The PDK used here is ASAP7 with modified .lib files: the timing, capacitance and power values were changed, while the .lef, .gds and wire RC files are unchanged. All results below are for the modified .lib, and differ from what the original PDK gives.

File: config.mk
export PLATFORM = asap7
export DESIGN_NAME = pipe_stall_ctrl
export DESIGN_NICKNAME = d
export VERILOG_FILES = /design/src/rtl/pipe_stall_ctrl.sv
export SDC_FILE = /design/constraint.sdc
export NUM_CORES = 1
export LEC_CHECK = 0
export ABC_CLOCK_PERIOD_IN_PS = 150
export BC_NLDM_LIB_FILES = /design/modified/asap7sc7p5t_AO_RVT_FF_nldm_211120.lib /design/modified/asap7sc7p5t_INVBUF_RVT_FF_nldm_220122.lib /design/modified/asap7sc7p5t_OA_RVT_FF_nldm_211120.lib /design/modified/asap7sc7p5t_SIMPLE_RVT_FF_nldm_211120.lib /design/modified/asap7sc7p5t_SEQ_RVT_FF_nldm_220123.lib
export BUFFER_PORTS_ARGS = -buffer_cell BUFx3_ASAP7_75t_R
export CAP_MARGIN = 20
export CELL_PAD_IN_SITES_DETAIL_PLACEMENT = 1
export CELL_PAD_IN_SITES_GLOBAL_PLACEMENT = 1
export CORE_MARGIN = 1.2
export CORE_UTILIZATION = 41
export CORNER = BC
export CTS_CLUSTER_SIZE = 16
export DETAILED_ROUTE_END_ITERATION = 12
export PLACE_DENSITY = 0.87
export RECOVER_POWER = 100
export SYNTH_ARGS = -nofsm -noshare
export SYNTH_HDL_FRONTEND = slang
export SYNTH_SLANG_ARGS = --single-unit
File: constraint.sdc
# times in ps, capacitances in fF
create_clock -name Clk -period 150 [get_ports Clk]
set_input_delay 30 -clock Clk [delete_from_list [all_inputs] [get_ports Clk]]
set_output_delay 30 -clock Clk [all_outputs]
set_load 0.5 [all_outputs]
File: src/rtl/pipe_stall_ctrl.sv
`default_nettype none
//==============================================================================
// Module      : pipe_stall_ctrl
// Description : Stall/flush sequencer for the 5-stage pipeline; owns the
//               mult/div busy counter and the post-redirect drain window.
// Revision    : 1.0 - initial release
//==============================================================================
module pipe_stall_ctrl #(
    parameter int MULT_CYC  = 5,
    parameter int DIV_CYC   = 10,
    parameter int DRAIN_CYC = 2,
    parameter int CNT_W     = 4
) (
    input  logic Clk,
    input  logic Reset,
    input  logic stall_hazard,
    input  logic md_start,
    input  logic md_is_div,
    input  logic md_use_ID,
    input  logic exc_req,
    input  logic eret_M,
    output logic pc_en,
    output logic ifid_en,
    output logic ifid_estall,
    output logic idex_flush,
    output logic exmem_flush,
    output logic md_busy,
    output logic exc_mask
);

    localparam logic [0:0]       c_st_run     = 1'b0;
    localparam logic [0:0]       c_st_drain   = 1'b1;
    localparam logic [CNT_W-1:0] c_mult_load  = CNT_W'(MULT_CYC);
    localparam logic [CNT_W-1:0] c_div_load   = CNT_W'(DIV_CYC);
    localparam logic [CNT_W-1:0] c_drain_load = CNT_W'(DRAIN_CYC);
    localparam logic [CNT_W-1:0] c_one        = CNT_W'(1);

    logic [0:0]       r_state;
    logic [CNT_W-1:0] r_md_cnt;
    logic [CNT_W-1:0] r_drain_cnt;

    logic w_busy;
    logic w_in_drain;
    logic w_take;
    logic w_stall;

    assign w_busy     = (r_md_cnt != '0);
    assign w_in_drain = (r_state == c_st_drain);
    // ERET always redirects; only exceptions are masked while draining.
    assign w_take     = (exc_req & ~w_in_drain) | eret_M;
    assign w_stall    = stall_hazard | (w_busy & md_use_ID);

    always_comb begin
        pc_en       = 1'b1;
        ifid_en     = 1'b1;
        ifid_estall = 1'b0;
        idex_flush  = 1'b0;
        exmem_flush = 1'b0;
        md_busy     = 1'b0;
        exc_mask    = 1'b0;
        if (!Reset) begin
            md_busy  = w_busy;
            exc_mask = w_in_drain;
            if (w_take) begin
                ifid_estall = 1'b1;
                idex_flush  = 1'b1;
                exmem_flush = 1'b1;
            end else if (w_stall) begin
                pc_en      = 1'b0;
                ifid_en    = 1'b0;
                idex_flush = 1'b1;
            end
        end
    end

    always_ff @(posedge Clk or posedge Reset) begin
        if (Reset) begin
            r_state     <= c_st_run;
            r_md_cnt    <= '0;
            r_drain_cnt <= '0;
        end else if (w_take) begin
            // Redirect squashes any in-flight mult/div and (re)opens the drain window.
            r_state     <= c_st_drain;
            r_md_cnt    <= '0;
            r_drain_cnt <= c_drain_load;
        end else begin
            if (w_busy) begin
                r_md_cnt <= r_md_cnt - c_one;
            end else if (md_start) begin
                r_md_cnt <= md_is_div ? c_div_load : c_mult_load;
            end
            if (w_in_drain) begin
                if (r_drain_cnt == c_one) begin
                    r_state     <= c_st_run;
                    r_drain_cnt <= '0;
                end else begin
                    r_drain_cnt <= r_drain_cnt - c_one;
                end
            end
        end
    end

endmodule
`default_nettype wire
File: asap7_excerpts/config.mk
# Excerpt of asap7/config.mk
# A value set with ?= is a default, which the design's own settings replace.
export DONT_USE_CELLS          = *x1p*_ASAP7* *xp*_ASAP7*
export DONT_USE_CELLS          += SDF* ICG*
export IO_PLACER_H             ?= M4
export IO_PLACER_V             ?= M5
export MIN_ROUTING_LAYER       ?= M2
export MIN_CLK_ROUTING_LAYER   ?= M4
export MAX_ROUTING_LAYER       ?= M7
File: asap7_excerpts/tech.lef
# Excerpt of asap7/lef/asap7_tech_1x_201209.lef
LAYER M1
  TYPE ROUTING ;
  DIRECTION VERTICAL ;
  PITCH 0.036 ;
  WIDTH 0.018 ;
END M1
LAYER M2
  TYPE ROUTING ;
  DIRECTION HORIZONTAL ;
  WIDTH 0.018 ;
  PITCH 0.045 0.036 ;
END M2
LAYER M3
  TYPE ROUTING ;
  DIRECTION VERTICAL ;
  PITCH 0.036 ;
  WIDTH 0.018 ;
END M3
LAYER M4
  TYPE ROUTING ;
  DIRECTION HORIZONTAL ;
  PITCH 0.048 ;
  WIDTH 0.024 ;
END M4
LAYER M5
  TYPE ROUTING ;
  DIRECTION VERTICAL ;
  PITCH 0.048 ;
  WIDTH 0.024 ;
END M5
LAYER M6
  TYPE ROUTING ;
  DIRECTION HORIZONTAL ;
  PITCH 0.064 ;
  WIDTH 0.032 ;
END M6
LAYER M7
  TYPE ROUTING ;
  DIRECTION VERTICAL ;
  PITCH 0.064 ;
  WIDTH 0.032 ;
  TYPE ROUTING ;
  DIRECTION VERTICAL ;
END M7
# Excerpt of asap7/lef/asap7sc7p5t_28_R_1x_220121a.lef
SITE asap7sc7p5t
  CLASS CORE ;
  SIZE 0.054 BY 0.270 ;
END asap7sc7p5t
File: asap7_excerpts/setRC.tcl
# Excerpt of asap7/setRC.tcl
# Resistance in kohm and capacitance in fF, per um of wire. Final timing uses extracted values instead.
set_layer_rc -layer M2 -resistance 4.62311E-02 -capacitance 1.84542E-01
set_layer_rc -layer M3 -resistance 3.63251E-02 -capacitance 1.53955E-01
set_layer_rc -layer M4 -resistance 2.03083E-02 -capacitance 1.89434E-01
set_layer_rc -layer M5 -resistance 1.93005E-02 -capacitance 1.71593E-01
set_layer_rc -layer M6 -resistance 1.18619E-02 -capacitance 1.76146E-01
set_layer_rc -layer M7 -resistance 1.25311E-02 -capacitance 1.47030E-01
set_wire_rc -signal -resistance 3.23151E-02 -capacitance 1.73323E-01
set_wire_rc -clock -resistance 5.13971E-02 -capacitance 1.44549E-01
File: asap7_excerpts/modified/cells.lib
/* modified .lib: these are not the original PDK's values */
/* Excerpt of the modified library that the flow read. It holds, for a selection of cell families,
   the type with the most instances after synthesis (run 1). Some cells of the worst setup path
   after synthesis (run 1) are included. Delay tables are given for some arcs of that path, cut to
   the rows and columns near its slews and loads. The other tables are samples, cut to their first
   index points. Units and nominal conditions, the same in each file, are given once. Other cells,
   attributes and tables are omitted. */
/* /design/modified/asap7sc7p5t_AO_RVT_FF_nldm_211120.lib (modified) */
library (asap7sc7p5t_AO_RVT_FF_nldm_211120) {
  delay_model : table_lookup;
  capacitive_load_unit (1,ff);
  leakage_power_unit : "1pW";
  time_unit : "1ps";
  voltage_unit : "1V";
  input_threshold_pct_fall : 50;
  input_threshold_pct_rise : 50;
  nom_voltage : 0.77;
  output_threshold_pct_fall : 50;
  output_threshold_pct_rise : 50;
  slew_lower_threshold_pct_fall : 10;
  slew_lower_threshold_pct_rise : 10;
  slew_upper_threshold_pct_fall : 90;
  slew_upper_threshold_pct_rise : 90;
  lu_table_template (delay_template_7x7_x1) {
    variable_1 : input_net_transition;
    variable_2 : total_output_net_capacitance;
  }
  power_lut_template (power_template_7x7_x1) {
    variable_1 : input_transition_time;
    variable_2 : total_output_net_capacitance;
  }
  cell (AOI21x1_ASAP7_75t_R) {
    area : 0.11664;
    leakage_power () {
      value : 168.049;
    }
    pin (Y) {
      direction : output;
      function : "(!A1 * !B) + (!A2 * !B)";
      timing () {
        related_pin : "A1";
        timing_sense : negative_unate;
        timing_type : combinational;
        cell_rise (delay_template_7x7_x1) {
          index_1 ("5, 10, 20");
          index_2 ("0.36, 0.72");
          values ( \
            "3.87929, 4.55284", \
            "4.49043, 5.23921", \
            "5.32656, 6.18875" \
          );
        }
      }
      internal_power () {
        related_pin : "B";
        when : "(!A1 * !A2)";
        rise_power (power_template_7x7_x1) {
          index_1 ("5, 10");
          index_2 ("0.36, 0.72");
          values ( \
            "0.367024, 0.372428", \
            "0.360847, 0.363845" \
          );
        }
      }
    }
    pin (A1) {
      direction : input;
      capacitance : 1.07862;
    }
    pin (A2) {
      direction : input;
      capacitance : 0.9481;
    }
    pin (B) {
      direction : input;
      capacitance : 1.08021;
    }
  }
}
/* /design/modified/asap7sc7p5t_INVBUF_RVT_FF_nldm_220122.lib (modified) */
library (asap7sc7p5t_INVBUF_RVT_FF_nldm_211120) {
  lu_table_template (delay_template_7x7_x1) {
    variable_1 : input_net_transition;
    variable_2 : total_output_net_capacitance;
  }
  cell (BUFx2_ASAP7_75t_R) {
    area : 0.0729;
    leakage_power () {
      value : 193.962;
    }
    pin (Y) {
      direction : output;
      function : "A";
    }
    pin (A) {
      direction : input;
      capacitance : 0.536649;
    }
  }
  cell (BUFx6f_ASAP7_75t_R) {
    area : 0.1458;
    pin (Y) {
      direction : output;
      function : "A";
      timing () {
        related_pin : "A";
        timing_sense : positive_unate;
        timing_type : combinational;
        cell_rise (delay_template_7x7_x1) {
          index_1 ("10, 20");
          index_2 ("2.88, 5.76, 11.52");
          values ( \
            "11.6072, 13.1452, 15.7951", \
            "13.9143, 15.4701, 18.1315" \
          );
        }
      }
    }
    pin (A) {
      direction : input;
      capacitance : 1.23984;
    }
  }
  cell (INVx1_ASAP7_75t_R) {
    area : 0.04374;
    leakage_power () {
      value : 77.6266;
    }
    pin (Y) {
      direction : output;
      function : "!A";
      timing () {
        related_pin : "A";
        timing_sense : negative_unate;
        timing_type : combinational;
        cell_rise (delay_template_7x7_x1) {
          index_1 ("5, 10, 20");
          index_2 ("0.72, 1.44");
          values ( \
            "5.5599, 7.67398", \
            "7.14212, 9.4742", \
            "9.38125, 12.479" \
          );
        }
      }
    }
    pin (A) {
      direction : input;
      capacitance : 0.642693;
    }
  }
}
/* /design/modified/asap7sc7p5t_OA_RVT_FF_nldm_211120.lib (modified) */
library (asap7sc7p5t_OA_RVT_FF_nldm_211120) {
  lu_table_template (delay_template_7x7_x1) {
    variable_1 : input_net_transition;
    variable_2 : total_output_net_capacitance;
  }
  cell (OA21x2_ASAP7_75t_R) {
    area : 0.10206;
    leakage_power () {
      value : 300.718;
    }
    pin (Y) {
      direction : output;
      function : "(A1 * B) + (A2 * B)";
      timing () {
        related_pin : "A2";
        timing_sense : positive_unate;
        timing_type : combinational;
        cell_rise (delay_template_7x7_x1) {
          index_1 ("5, 10, 20");
          index_2 ("1.44, 2.88");
          values ( \
            "12.3236, 14.3805", \
            "13.44, 15.4966", \
            "15.6482, 17.6995" \
          );
        }
      }
    }
    pin (A1) {
      direction : input;
      capacitance : 0.624541;
    }
    pin (A2) {
      direction : input;
      capacitance : 0.654975;
    }
    pin (B) {
      direction : input;
      capacitance : 0.642684;
    }
  }
}
/* /design/modified/asap7sc7p5t_SIMPLE_RVT_FF_nldm_211120.lib (modified) */
library (asap7sc7p5t_SIMPLE_RVT_FF_nldm_250407) {
  lu_table_template (delay_template_7x7) {
    variable_1 : input_net_transition;
    variable_2 : total_output_net_capacitance;
  }
  power_lut_template (power_template_7x7) {
    variable_1 : input_transition_time;
    variable_2 : total_output_net_capacitance;
  }
  cell (AND3x1_ASAP7_75t_R) {
    area : 0.08748;
    cell_leakage_power : 97.3683;
    leakage_power () {
      value : 97.3683;
    }
    pin (Y) {
      direction : output;
      function : "(A * B * C)";
      internal_power () {
        related_pin : "C";
        rise_power (power_template_7x7) {
          index_1 ("5, 10, 20");
          index_2 ("0.72, 1.44, 2.88");
          values ( \
            "0.564915, 0.580256, 0.598769", \
            "0.548257, 0.563433, 0.582003", \
            "0.532802, 0.54273, 0.559272" \
          );
        }
      }
    }
    pin (A) {
      direction : input;
      capacitance : 0.685988;
    }
    pin (B) {
      direction : input;
      capacitance : 0.643069;
    }
    pin (C) {
      direction : input;
      capacitance : 0.677688;
    }
  }
  cell (AND4x1_ASAP7_75t_R) {
    area : 0.10206;
    pin (Y) {
      direction : output;
      function : "(A * B * C * D)";
      timing () {
        related_pin : "C";
        timing_sense : positive_unate;
        timing_type : combinational;
        cell_rise (delay_template_7x7) {
          index_1 ("20, 40, 80");
          index_2 ("0.72, 1.44, 2.88");
          values ( \
            "24.5872, 27.6121, 32.6835", \
            "26.8957, 30.0176, 35.2024", \
            "30.5657, 33.7563, 39.02" \
          );
        }
      }
    }
    pin (A) {
      direction : input;
      capacitance : 0.69047;
    }
    pin (B) {
      direction : input;
      capacitance : 0.644552;
    }
    pin (C) {
      direction : input;
      capacitance : 0.642717;
    }
    pin (D) {
      direction : input;
      capacitance : 0.661559;
    }
  }
  cell (NAND2x1_ASAP7_75t_R) {
    area : 0.08748;
    cell_leakage_power : 121.218;
    leakage_power () {
      value : 121.218;
    }
    pin (Y) {
      direction : output;
      function : "(!A) + (!B)";
      timing () {
        related_pin : "A";
        timing_sense : negative_unate;
        timing_type : combinational;
        cell_rise (delay_template_7x7) {
          index_1 ("5, 10");
          index_2 ("0.72, 1.44, 2.88");
          values ( \
            "4.34277, 5.46403, 7.64361", \
            "5.26063, 6.38859, 8.58301" \
          );
        }
      }
    }
    pin (A) {
      direction : input;
      capacitance : 0.938713;
    }
    pin (B) {
      direction : input;
      capacitance : 0.940078;
    }
  }
  cell (NOR2x1_ASAP7_75t_R) {
    area : 0.08748;
    cell_leakage_power : 115.6;
    leakage_power () {
      value : 115.6;
    }
    pin (Y) {
      direction : output;
      function : "(!A * !B)";
      timing () {
        related_pin : "A";
        timing_sense : negative_unate;
        timing_type : combinational;
        cell_rise (delay_template_7x7) {
          index_1 ("5, 10, 20");
          index_2 ("0.72, 1.44, 2.88");
          values ( \
            "4.66781, 5.96741, 8.50925", \
            "5.50625, 6.84733, 9.40188", \
            "6.58643, 8.18536, 11.0239" \
          );
        }
      }
    }
    pin (A) {
      direction : input;
      capacitance : 1.23107;
    }
    pin (B) {
      direction : input;
      capacitance : 1.24773;
    }
  }
  cell (OR3x1_ASAP7_75t_R) {
    area : 0.08748;
    cell_leakage_power : 149.982;
    leakage_power () {
      value : 149.982;
    }
    pin (Y) {
      direction : output;
      function : "(A) + (B) + (C)";
      timing () {
        related_pin : "C";
        timing_sense : positive_unate;
        timing_type : combinational;
        cell_rise (delay_template_7x7) {
          index_1 ("5, 10, 20");
          index_2 ("0.72, 1.44");
          values ( \
            "6.32107, 7.54998", \
            "7.19855, 8.42085", \
            "8.54879, 9.78825" \
          );
        }
      }
    }
    pin (A) {
      direction : input;
      capacitance : 0.594862;
    }
    pin (B) {
      direction : input;
      capacitance : 0.558;
    }
    pin (C) {
      direction : input;
      capacitance : 0.588104;
    }
  }
  cell (TIEHIx1_ASAP7_75t_R) {
    area : 0.04374;
    cell_leakage_power : 1.56537;
    leakage_power () {
      value : 1.56537;
    }
    pin (H) {
      direction : output;
      function : "1";
    }
  }
  cell (XOR2x2_ASAP7_75t_R) {
    area : 0.16038;
    cell_leakage_power : 247.62;
    leakage_power () {
      value : 247.62;
    }
    pin (Y) {
      direction : output;
      function : "(A * !B) + (!A * B)";
      timing () {
        related_pin : "A";
        timing_sense : non_unate;
        timing_type : combinational;
        cell_rise (delay_template_7x7) {
          index_1 ("5, 10");
          index_2 ("1.44, 2.88, 5.76");
          values ( \
            "19.9503, 22.183, 25.9839", \
            "21.2175, 23.4539, 27.254" \
          );
        }
      }
    }
    pin (A) {
      direction : input;
      capacitance : 0.926118;
    }
    pin (B) {
      direction : input;
      capacitance : 1.00602;
    }
  }
}
/* /design/modified/asap7sc7p5t_SEQ_RVT_FF_nldm_220123.lib (modified) */
library (asap7sc7p5t_SEQ_RVT_FF_nldm_220123) {
  lu_table_template (delay_template_7x7) {
    variable_1 : input_net_transition;
    variable_2 : total_output_net_capacitance;
  }
  power_lut_template (passive_power_template_7x1) {
    variable_1 : input_transition_time;
  }
  cell (DFFASRHQNx1_ASAP7_75t_R) {
    area : 0.37908;
    leakage_power () {
      value : 367.995;
    }
    pin (QN) {
      direction : output;
      function : "IQN";
      timing () {
        related_pin : "CLK";
        timing_sense : non_unate;
        timing_type : rising_edge;
        cell_rise (delay_template_7x7) {
          index_1 ("5, 10");
          index_2 ("2.88, 5.76");
          values ( \
            "27.3202, 33.0302", \
            "28.2217, 33.9305" \
          );
        }
      }
    }
    pin (CLK) {
      direction : input;
      capacitance : 0.427679;
      internal_power () {
        when : "(!D * !RESETN * !SETN * !QN)";
        rise_power (passive_power_template_7x1) {
          index_1 ("5, 10");
          values ( \
            "0.377985, 0.372516" \
          );
        }
      }
    }
    pin (D) {
      direction : input;
      capacitance : 0.529915;
    }
    pin (RESETN) {
      direction : input;
      capacitance : 0.682473;
    }
    pin (SETN) {
      direction : input;
      capacitance : 0.989791;
    }
    ff (IQN,IQNN) {
      clear : "!SETN";
      clocked_on : "CLK";
      next_state : "!D";
      preset : "!RESETN";
    }
  }
}
# results with the modified .lib
# Use of the excerpt's cells after synthesis (run 1)
# synth_cells_by_type
cell,n,area_um2
DFFASRHQNx1,9,3.412
INVx1,7,0.306
AOI21x1,4,0.467
AND3x1,4,0.350
NOR2x1,4,0.350
OR3x1,4,0.350
OA21x2,3,0.306
NAND2x1,3,0.262
BUFx2,3,0.219
XOR2x2,2,0.321
BUFx6f,1,0.146
AND4x1,1,0.102
TIEHIx1,1,0.044
other types (7),13,1.560
total,59,8.194

# Slew, load and delay along the worst setup path after synthesis (run 1)
# No wires, ideal clock.
# synth_launch
kind,register to output
launch_clk_at_ps,0.0
# synth_arcs
cell,arc,edge_in_out,in_slew_ps,load_cap_fF,cell_delay_ps,out_arrival_ps
DFFASRHQNx1,CLK -> QN,rise -> rise,0.0,4.53,29.7,29.7
AND4x1,C -> Y,rise -> rise,21.7,1.24,27.0,56.7
BUFx6f,A -> Y,rise -> rise,14.3,6.10,14.3,71.0
OA21x2,A2 -> Y,rise -> rise,8.7,1.52,13.3,84.3
OR3x1,C -> Y,rise -> rise,7.3,1.04,7.3,91.5
BUFx2,A -> Y,rise -> rise,5.1,0.50,10.3,101.8
# synth_capture
arrival_time_ps,101.8
required_time_ps,120.0
path_slack_ps,18.2

# results with the modified .lib
==> results of run 1 <==
-- worst max-delay path by stage --
stage / cells after the start / end / from / slack, ps
5_1_grt: 4 / pc_en / r_md_cnt[2] / -2
2_1_floorplan: 5 / pc_en / r_md_cnt[0] / 18
3_3_place_gp: 4 / md_busy / r_md_cnt[0] / 28
4_1_cts: 4 / pc_en / r_md_cnt[2] / 2
3_5_place_dp: 4 / pc_en / r_md_cnt[0] / 25
6_report: 4 / pc_en / r_md_cnt[2] / 2
-- worst min-delay path: cells and delay by family --
kind	cells	cell delay (ps)
AOI/OAI and AO/OA	2	16
buffers and inverters	1	9
-- placed cells by master (no fill, tap or decap), drive strengths merged --
cell type / count
OA21: 3
OAI21: 2
AOI21: 4
DFFASRHQN: 9
TIEHI: 9
AND3: 4
AO31: 2
OR4: 1
XOR2: 2
AND2: 3
AO21: 3
OR3: 4
NAND2: 3
INV: 7
OA211: 1
AND4: 2
BUF: 27
NOR2: 4
-- where the power goes --
| group | internal [mW] | leakage, nW | switching [mW] |
|---|---|---|---|
| Sequential | 0.122 | 1.93 | 0.0294 |
| Clock | 0.0367 | 0.388 | 0.0297 |
| Combinational | 0.166 | 10.2 | 0.0996 |
-- through the flow --
step	cells	instance area, µm²	utilization (%)	setup TNS [ps]
3_5_place_dp	111	10.5	55.0	0
4_1_cts	117	11.0	57.4	0
5_1_grt	122	11.4	59.5	-4.67
3_3_place_gp	111	10.5	55.0	0
2_1_floorplan	67	8.54	-	0
6_report	122	11.4	59.5	0
-- cell type report --
| cell class | instances | share of cell area (%) |
|---|---|---|
| multi-input combinational | 38 | 35.7 |
| tap | 32 | 8.19 |
| inverter | 7 | 2.69 |
| tie | 9 | 3.46 |
| timing repair buffer | 23 | 17.4 |
| clock buffer | 4 | 2.56 |
| sequential | 9 | 30.0 |
-- cell usage after synthesis --
master	count	area share (%)
XOR2x2	2	3.9
BUFx6f	1	1.8
OR4x1	1	1.2
AOI21x1	4	5.7
BUFx2	3	2.7
DFFASRHQNx1	9	42
AND3x1	4	4.3
OA21x2	3	3.7
AND4x1	1	1.2
INVx1	7	3.7
AO21x1	3	3.2
OR3x1	4	4.3
TIEHIx1	1	0.53
AO31x2	2	5.7
NOR2x1	4	4.3
OA211x2	1	1.4
NAND2x1	3	3.2
AND2x2	3	3.2
AND4x2	1	1.4
OAI21x1	2	2.8
-- logic make-up after synthesis --
group	count (synthesis)
AO/OA/AOI/OAI	15
other	1
flip-flops	9
buffers and inverters	11
XOR/XNOR	2
AND/OR/NAND/NOR	21
-- flip-flops by register name (all words and copies together), names as in the netlist --
name,flops
r_drain_cnt,4
r_md_cnt,4
r_state,1
-- metal layers --
layer	track usage, %	up-vias	share of wire (%)
M1	-	249	-
M2	10.1	372	35
M3	9.07	55	49
M4	1.89	5	13
M5	2.73	0	3.0
M6	0	0	0
M7	0	-	0
-- timing repair --
| item | CTS | global route |
|---|---|---|
| setup buffers | 2 | 5 |
| cloned | 0 | 0 |
| setup endpoints to repair | 3 | 3 |
| pin swaps | 0 | 1 |
==> out/results.txt, run 1 <==
Setup WS pre-CTS = 25.4 ps
post-CTS sizing = 0
clock skew = 1.62 ps
final routed DRC violation total = 0
routed len/inst = 1.61 µm
minimum clock period = 148 ps
vias in the first global route = 657
worst reg2reg path depth = 4
number of max-slew violations in the final report = 0
area share of xor/xnor cells in the synthesized design = 3.91%
Max FO, Critical Path = 3
reg-to-reg endpoint = r_md_cnt[1]
Routed WL = 197 µm
crit path buf inv count = 1
core area = 19.1 µm²
Layout fillers = 145
largest family of logic cells by synthesized area = simple AND/OR/NAND/NOR gates
CTS Root Cell = BUFx2
CTS Buffer Depth = 2
Synth Register Bits = 9
Avg Inst Size Synth = 0.139 µm²
first-pass GRT wire length = 292 µm
yosys warns = 1
fmax = 6740 MHz
M2 wire length = 68 µm
Final WS setup = 1.70 ps
area growth from synthesis to layout = 39.0%
hold path depth = 3
Syn Inst Count = 59
Fin. Hold Viols = 0
hold_ws = 23.7 ps
GRT Util Overall = 4.83%
multi-input combinational cell area = 4.07 µm²
row count = 16
# port buffers = 14
Die W = 6.87 µm
Critical Path Max Stage Delay = 29 ps
nets@finish = 99
GP Congestion = 0.504
compound-gate portion of the synthesized area = 22.6%
Endpoint, Worst Hold = r_drain_cnt[2]
CTS H-Tree Depth = 1
Clock Latency Late Sink = 25 ps
die height = 6.87 µm
clock-pin slew on the worst setup and hold paths = 12 ps
Detail Route M3 WL = 96 µm
M4 Routed Length = 25 µm
First-pass DRT Iterations = 2
CTS tree = done
final period utilization = 98.9%
CP max-delay cell = AND4x1
clock sink count = 9
Critical Path AT = 118 ps
VDD IR max = 0.00946 V
CP Class = flop to primary output
Routed Antenna Nets = 0
Num CTS Buffers = 3
Required @ worst endpoint = 120 ps
die area = 47.2 µm²
simple-gate share of the synthesized area = 23.1%
layout cell share with drive strength beyond 1 = 43.3%
worst reg-to-reg setup slack = 31 ps
Via density = 5.58
synthesized-area fraction occupied by adder cells = 0%
worst-path cell chain = AND4x1, OA21x2, OR3x1, BUFx3
maxcap violations = 0
global-route congestion overflow total = 0
startpoint types = flop
Hold Path Origin = eret_M
effective utilization at floorplan = 42.8%
Total Power = 0.483 mW
final antenna diode count = 0
Critical Path Sink Type = primary output
Post-CTS Hold Fix Bufs = 0
hpwl dp = 137 µm
Setup Viol. Count Final = 0
# IOs = 15
RR Startpoint = r_md_cnt[2]
Rel. slew slack = 88.4%
post-synthesis cell area = 8.19 µm²
synth unique cells = 20
Seq/Total Area, Yosys = 41.6%
cell leakage power = 12.5 nW
HP Class = primary input to flop
power per cell area = 42400 nW/µm²
run status = completed
vias = 681
crit-path leading delay family = simple AND/OR/NAND/NOR gates
1st-iter DRT viols = 8
Reg area = 3.41 µm²
Tightest Pin Transition = 37.2 ps
pin count of the biggest net entering global routing = 10
Note: power is estimated with default switching activity, not from simulation.
==> run 2: changes to the inputs <==
- REMOVE_ABC_BUFFERS: default -> 1
# results with the modified .lib
==> out/results.txt, run 2 (same netlist as run 1, synthesis figures left out) <==
run status = completed
Critical Path Max Stage Delay = 29 ps (about the same)
CP max-delay cell = DFFASRHQNx1
Total Power = 0.484 mW (+0.18%)
startpoint types = flop
Routed WL = 178 µm (-9.6%)
vias in the first global route = 636 (-3.2%)
vias = 655 (-3.8%)
Clock Latency Late Sink = 24 ps (about the same)
fmax = 6880 MHz (+2.0%)
effective utilization at floorplan = 42.8% (unchanged)
nets@finish = 100 (+1.0%)
Hold Path Origin = eret_M
First-pass DRT Iterations = 3 (+1)
pin count of the biggest net entering global routing = 10 (unchanged)
power per cell area = 42400 nW/µm² (about the same)
most common cell after layout, fill and taps aside = BUFx3
first-pass GRT wire length = 299 µm (+2.4%)
Cell Area, Placed = 10.6 µm² (+0.83%)
CTS Buffer Depth = 2 (unchanged)
CP Class = flop to primary output
Design Area, Final = 11.4 µm² (+0.13%)
minimum clock period = 145 ps (-2.96 ps)
# IOs = 15 (unchanged)
most frequent cells in the layout = BUFx3 (17), BUFx2 (11), DFFASRHQNx1 (9), TIEHIx1 (9), INVx1 (7)
Max FO, Critical Path = 3 (unchanged)
clock-pin slew on the worst setup and hold paths = 11 ps (about the same)
CTS Root Cell = BUFx2
Critical Path AT = 115 ps (-3 ps)
clock skew = 0.965 ps (-0.654 ps)
number of max-slew violations in the final report = 0 (unchanged)
M4 Routed Length = 14 µm (-44%)
hpwl dp = 140 µm (+2.3%)
CTS tree = done
final routed DRC violation total = 0 (unchanged)
M2 wire length = 76 µm (+12%)
setup TNS = 0 ps (unchanged)
VDD IR max = 0.0111 V (+17%)
worst reg2reg path depth = 5 (+1)
hold path depth = 3 (unchanged)
final period utilization = 96.9% (-2.0 points)
reg-to-reg endpoint = r_md_cnt[3]
die area = 47.2 µm² (unchanged)
Required @ worst endpoint = 120 ps (about the same)
die height = 6.87 µm (unchanged)
Layout fillers = 155 (+6.9%)
cell leakage power = 12.1 nW (-3.3%)
Setup Viol. Count Final = 0 (unchanged)
Num CTS Buffers = 3 (unchanged)
GP Congestion = 0.494 (-2.0%)
1st-iter DRT viols = 4 (-4)
Regs by FF count = r_drain_cnt x4, r_md_cnt x4, r_state x1
HP Class = primary input to flop
GRT Util Overall = 4.85% (+0.019 points)
RR Startpoint = r_md_cnt[3]
fin cells = 123 (+0.82%)
Post-CTS Hold Fix Bufs = 0 (unchanged)
global-route congestion overflow total = 0 (unchanged)
Detail Route M3 WL = 82 µm (-15%)
Critical Path Sink Type = primary output
RSZ-0062 raised after global routing = false
Die W = 6.87 µm (unchanged)
placed cell count = 112 (+0.90%)
core area = 19.1 µm² (unchanged)
worst-path cell chain = AND4x1, OA21x2, OR3x1, BUFx3
area growth from synthesis to layout = 39.1%
clock sink count = 9 (unchanged)
Rel. slew slack = 91.6% (+3.2 points)
routed len/inst = 1.45 µm (-10%)
Tightest Pin Transition = 27.0 ps (-10.3 ps)
# port buffers = 14 (unchanged)
Via density = 5.33 (-4.6%)
Endpoint, Worst Hold = r_drain_cnt[2]
post-CTS sizing = 0 (unchanged)
worst reg-to-reg setup slack = 19 ps (-12 ps)
Fin. Hold Viols = 0 (unchanged)
layout cell share with drive strength beyond 1 = 44.0% (+0.62 points)
CTS H-Tree Depth = 1 (unchanged)
Routed Antenna Nets = 0 (unchanged)
row count = 16 (unchanged)
maxcap violations = 0 (unchanged)
final antenna diode count = 0 (unchanged)
## run 2: stage by stage
| stage | worst slack, ps | util (%) | hold slack, ps |
|---|---|---|---|
| 2_1_floorplan | 21.2 | - | 30.6 |
| 3_3_place_gp | 27.5 | 55.4 | 32.0 |
| 3_5_place_dp | 26.2 | 55.4 | 32.9 |
| 4_1_cts | 1.34 | 57.4 | 22.3 |
| 5_1_grt | 1.01 | 59.6 | 23.2 |
| 6_report | 4.65 | 59.6 | 23.0 |
## run 2: worst max path at each step
stage,from,endpoint,slack [ps],cells after the start
after floorplan,r_md_cnt[0],ifid_en,21,3
after global placement,r_md_cnt[0],pc_en,28,4
after detailed placement,r_md_cnt[0],md_busy,26,4
after CTS,r_md_cnt[1],md_busy,1,4
after global routing,r_md_cnt[3],pc_en,1,4
final,r_md_cnt[3],ifid_en,5,4
## run 2: what timing repair did
item,in CTS,in global routing
pin swaps,0,1
setup buffers,1,6
setup endpoints to repair,3,3
## run 2: report_power, final
group	switching, mW	internal (mW)	total [mW]	leakage [nW]
combinational	0.0974	0.171	0.269	9.79
clock	0.0277	0.0367	0.0644	0.388
sequential	0.0286	0.122	0.150	1.93
total	0.154	0.330	0.484	12.1
## run 2: area by class of cell
class | count | area (µm²) | share of cell area, %
multi-input combinational | 38 | 4.07 | 35.7
sequential | 9 | 3.41 | 29.9
timing repair buffer | 24 | 2.00 | 17.5
tap | 32 | 0.933 | 8.18
tie | 9 | 0.394 | 3.45
inverter | 7 | 0.306 | 2.69
clock buffer | 4 | 0.292 | 2.56
## run 2: critical path, delay by kind of cell (launching register included)
kind                   cells  cell delay, ps
AND/OR/NAND/NOR            2              36
AO/OA/AOI/OAI              1              15
flip-flops                 1              29
buffers and inverters      1              10
## run 2: layer usage
metal / vias to the layer above / share of wire, % / track usage, %
M7: - / 0 / 0
M3: 28 / 46 / 8.87
M2: 371 / 43 / 10.9
M4: 5 / 7.9 / 1.71
M1: 251 / - / -
M5: 0 / 2.8 / 2.29
M6: 0 / 0 / 0
==> run 3: changes to the inputs <==
- ABC_AREA: default -> 1
- BUFFER_PORTS_ARGS: -buffer_cell BUFx3_ASAP7_75t_R -> default
- CORE_UTILIZATION: 41 -> 46
- DONT_BUFFER_PORTS: default -> 1
- PLACE_DENSITY: 0.87 -> 0.86
# results with the modified .lib
==> out/results.txt, run 3 <==
run status = completed
synthesized-area fraction occupied by adder cells = 0% (unchanged)
Max FO, Critical Path = 5 (+2)
final routed DRC violation total = 0 (unchanged)
number of max-slew violations in the final report = 0 (unchanged)
Fin. Hold Viols = 0 (unchanged)
Critical Path AT = 97 ps (-19 ps)
CTS tree = done
Setup Viol. Count Final = 0 (unchanged)
clock skew = 0.727 ps (-0.238 ps)
CTS Root Cell = BUFx2
CTS Buffer Depth = 2 (unchanged)
post-synthesis cell area = 9.29 µm² (+13%)
core area = 19.1 µm² (unchanged)
CP Class = flop to primary output
pin count of the biggest net entering global routing = 13 (+3)
area growth from synthesis to layout = 14.1%
setup bufs post-CTS = 0 (-1)
# port buffers = 0 (-14)
Routed Antenna Nets = 0 (unchanged)
Seq/Total Area, Yosys = 36.7% (-4.9 points)
minimum clock period = 127 ps (-18.7 ps)
worst reg-to-reg setup slack = 63 ps (+45 ps)
Layout fillers = 152 (-1.9%)
Synth Register Bits = 9 (unchanged)
post-synth top area share = 36.7% (-4.9 points)
post-CTS sizing = 0 (unchanged)
vias in the first global route = 583 (-8.3%)
power per cell area = 42100 nW/µm² (-0.81%)
Post-synth ARST share = 100% (unchanged)
yosys warns = 1 (unchanged)
effective utilization at floorplan = 48.5% (+5.7 points)
RSZ-0062 raised after global routing = false
commonest register cell after synthesis = DFFASRHQNx1
VDD IR max = 0.0122 V (+9.9%)
Avg Inst Size Synth = 0.126 µm² (-9.6%)
most common cell after layout, fill and taps aside = NAND2x1
1st-iter DRT viols = 11 (+7)
worst-path cell chain = AO21x1, INVx2, NAND2x1
fmax = 7900 MHz (+15%)
Required @ worst endpoint = 120 ps (about the same)
Critical Path Max Stage Delay = 30 ps (about the same)
die area = 47.5 µm² (+0.67%)
vias = 545 (-17%)
commonest cells in the netlist = NAND2x1 (23), DFFASRHQNx1 (9), INVx1 (8)
hold path depth = 3 (unchanged)
Tightest Pin Transition = 72.1 ps (+45.2 ps)
# IOs = 15 (unchanged)
die height = 6.89 µm (+0.33%)
Via density = 4.70 (-12%)
top cell type by total area after synthesis = DFFASRHQNx1
routed len/inst = 1.20 µm (-17%)
hold_ws = 11.6 ps (-11.4 ps)
synth unique cells = 16 (-20%)
Num CTS Buffers = 3 (unchanged)
Syn Inst Count = 74 (+25%)
hpwl dp = 126 µm (-9.5%)
global-route congestion overflow total = 0 (unchanged)
maxcap violations = 0 (unchanged)
area share of xor/xnor cells in the synthesized design = 0% (-3.9 points)
Critical Path Sink Type = primary output
row count = 16 (unchanged)
Rel. slew slack = 77.5% (-14 points)
reg-to-reg endpoint = r_drain_cnt[3]
largest family of logic cells by synthesized area = simple AND/OR/NAND/NOR gates
Die W = 6.89 µm (+0.33%)
startpoint types = flop
Routed WL = 139 µm (-22%)
simple-gate share of the synthesized area = 41.4% (+18 points)
final antenna diode count = 0 (unchanged)
worst reg2reg path depth = 4 (-1)
final period utilization = 84.4% (-12 points)
nets@finish = 93 (-7.0%)
first-pass GRT wire length = 248 µm (-17%)
Post-CTS Hold Fix Bufs = 0 (unchanged)
clock-pin slew on the worst setup and hold paths = 10 ps (about the same)
CTS H-Tree Depth = 1 (unchanged)
RR Startpoint = r_state
CP max-delay cell = DFFASRHQNx1
HP Class = primary input to flop
Endpoint, Worst Hold = r_md_cnt[0]
compound-gate portion of the synthesized area = 10.8% (-12 points)
Synth area leaders = DFFASRHQNx1 (37%), NAND2x1 (22%), NAND3x1 (6.9%), AOI21x1 (5.0%), INVx3 (3.9%)
cell leakage power = 9.70 nW (-20%)
most frequent cells in the layout = NAND2x1 (24), INVx1 (10), DFFASRHQNx1 (9), TIEHIx1 (9)
Regs by FF count = r_drain_cnt x4, r_md_cnt x4, r_state x1
clock sink count = 9 (unchanged)
count leader, synth = NAND2x1
GRT Util Overall = 4.10% (-0.75 points)
GP Congestion = 0.477 (-3.5%)
setup TNS = 0 ps (unchanged)
layout cell share with drive strength beyond 1 = 19.0% (-25 points)
Clock Latency Late Sink = 24 ps (about the same)
First-pass DRT Iterations = 2 (-1)
Hold Path Origin = md_is_div
## run 3: cell types whose count changed after synthesis, moves of 3 or more
cell and delta:
AND2x2 -3, AND3x1 -4, INVx3 +5, NAND2x1 +20, NAND3x1 +4, OA21x2 -3, OR2x2 +4, OR3x1 -4
## run 3: how the worst max path moves through the flow
stage	start	slack [ps]	to
CTS	r_state	25	ifid_en
global placement	r_state	51	pc_en
finish	r_state	23	ifid_en
detailed placement	r_state	51	ifid_en
floorplan	r_state	56	ifid_en
global route	r_state	18	ifid_en
## run 3: metrics by stage
step | instance area [µm²] | setup WS, ps | cells | util, % | power (mW)
3_3_place_gp | 10.4 | 51.0 | 112 | 54.5 | 0.392
6_report | 10.6 | 23.4 | 116 | 55.4 | 0.446
2_1_floorplan | 9.49 | 56.0 | 80 | - | 0.374
3_5_place_dp | 10.4 | 51.0 | 112 | 54.5 | 0.395
4_1_cts | 10.7 | 25.1 | 116 | 56.0 | 0.457
5_1_grt | 10.6 | 18.5 | 116 | 55.4 | 0.468
## run 3: cell families (layout without fill, tap and decap cells)
| group | count (synthesis) | in the layout |
|---|---|---|
| compound gates | 9 | 9 |
| buf+inv | 17 | 19 |
| flops | 9 | 9 |
| other cells | 1 | 9 |
| simple gates | 38 | 38 |
## run 3: power by group
part | internal, mW | switching (mW) | leakage (nW)
logic | 0.0996 | 0.134 | 7.38
registers | 0.122 | 0.0282 | 1.93
clock network | 0.0366 | 0.0259 | 0.388
total | 0.258 | 0.188 | 9.70
## run 3: routing by layer
layer | up-vias | global-route usage (%) | routed length (µm)
M7 | - | 0 | 0
M6 | 0 | 0 | 0
M5 | 0 | 1.67 | 4
M4 | 6 | 1.97 | 11
M3 | 30 | 7.95 | 63
M2 | 282 | 8.49 | 59
M1 | 227 | - | -
## run 3: worst max-delay path, delay by kind of cell, from the launching register on
kind,cells,cell delay (ps)
DFF,1,30
AOI/OAI and AO/OA,1,20
buffers and inverters,1,16
and+or+nand+nor,1,5
## run 3: area by class of cell
cell class / instances / area, µm² / share of cell area (%)
Clock buffer: 4 / 0.292 / 2.75
Inverter: 15 / 0.787 / 7.43
Multi-Input combinational cell: 47 / 4.78 / 45.1
Sequential cell: 9 / 3.41 / 32.2
Tap cell: 32 / 0.933 / 8.80
Tie cell: 9 / 0.394 / 3.71
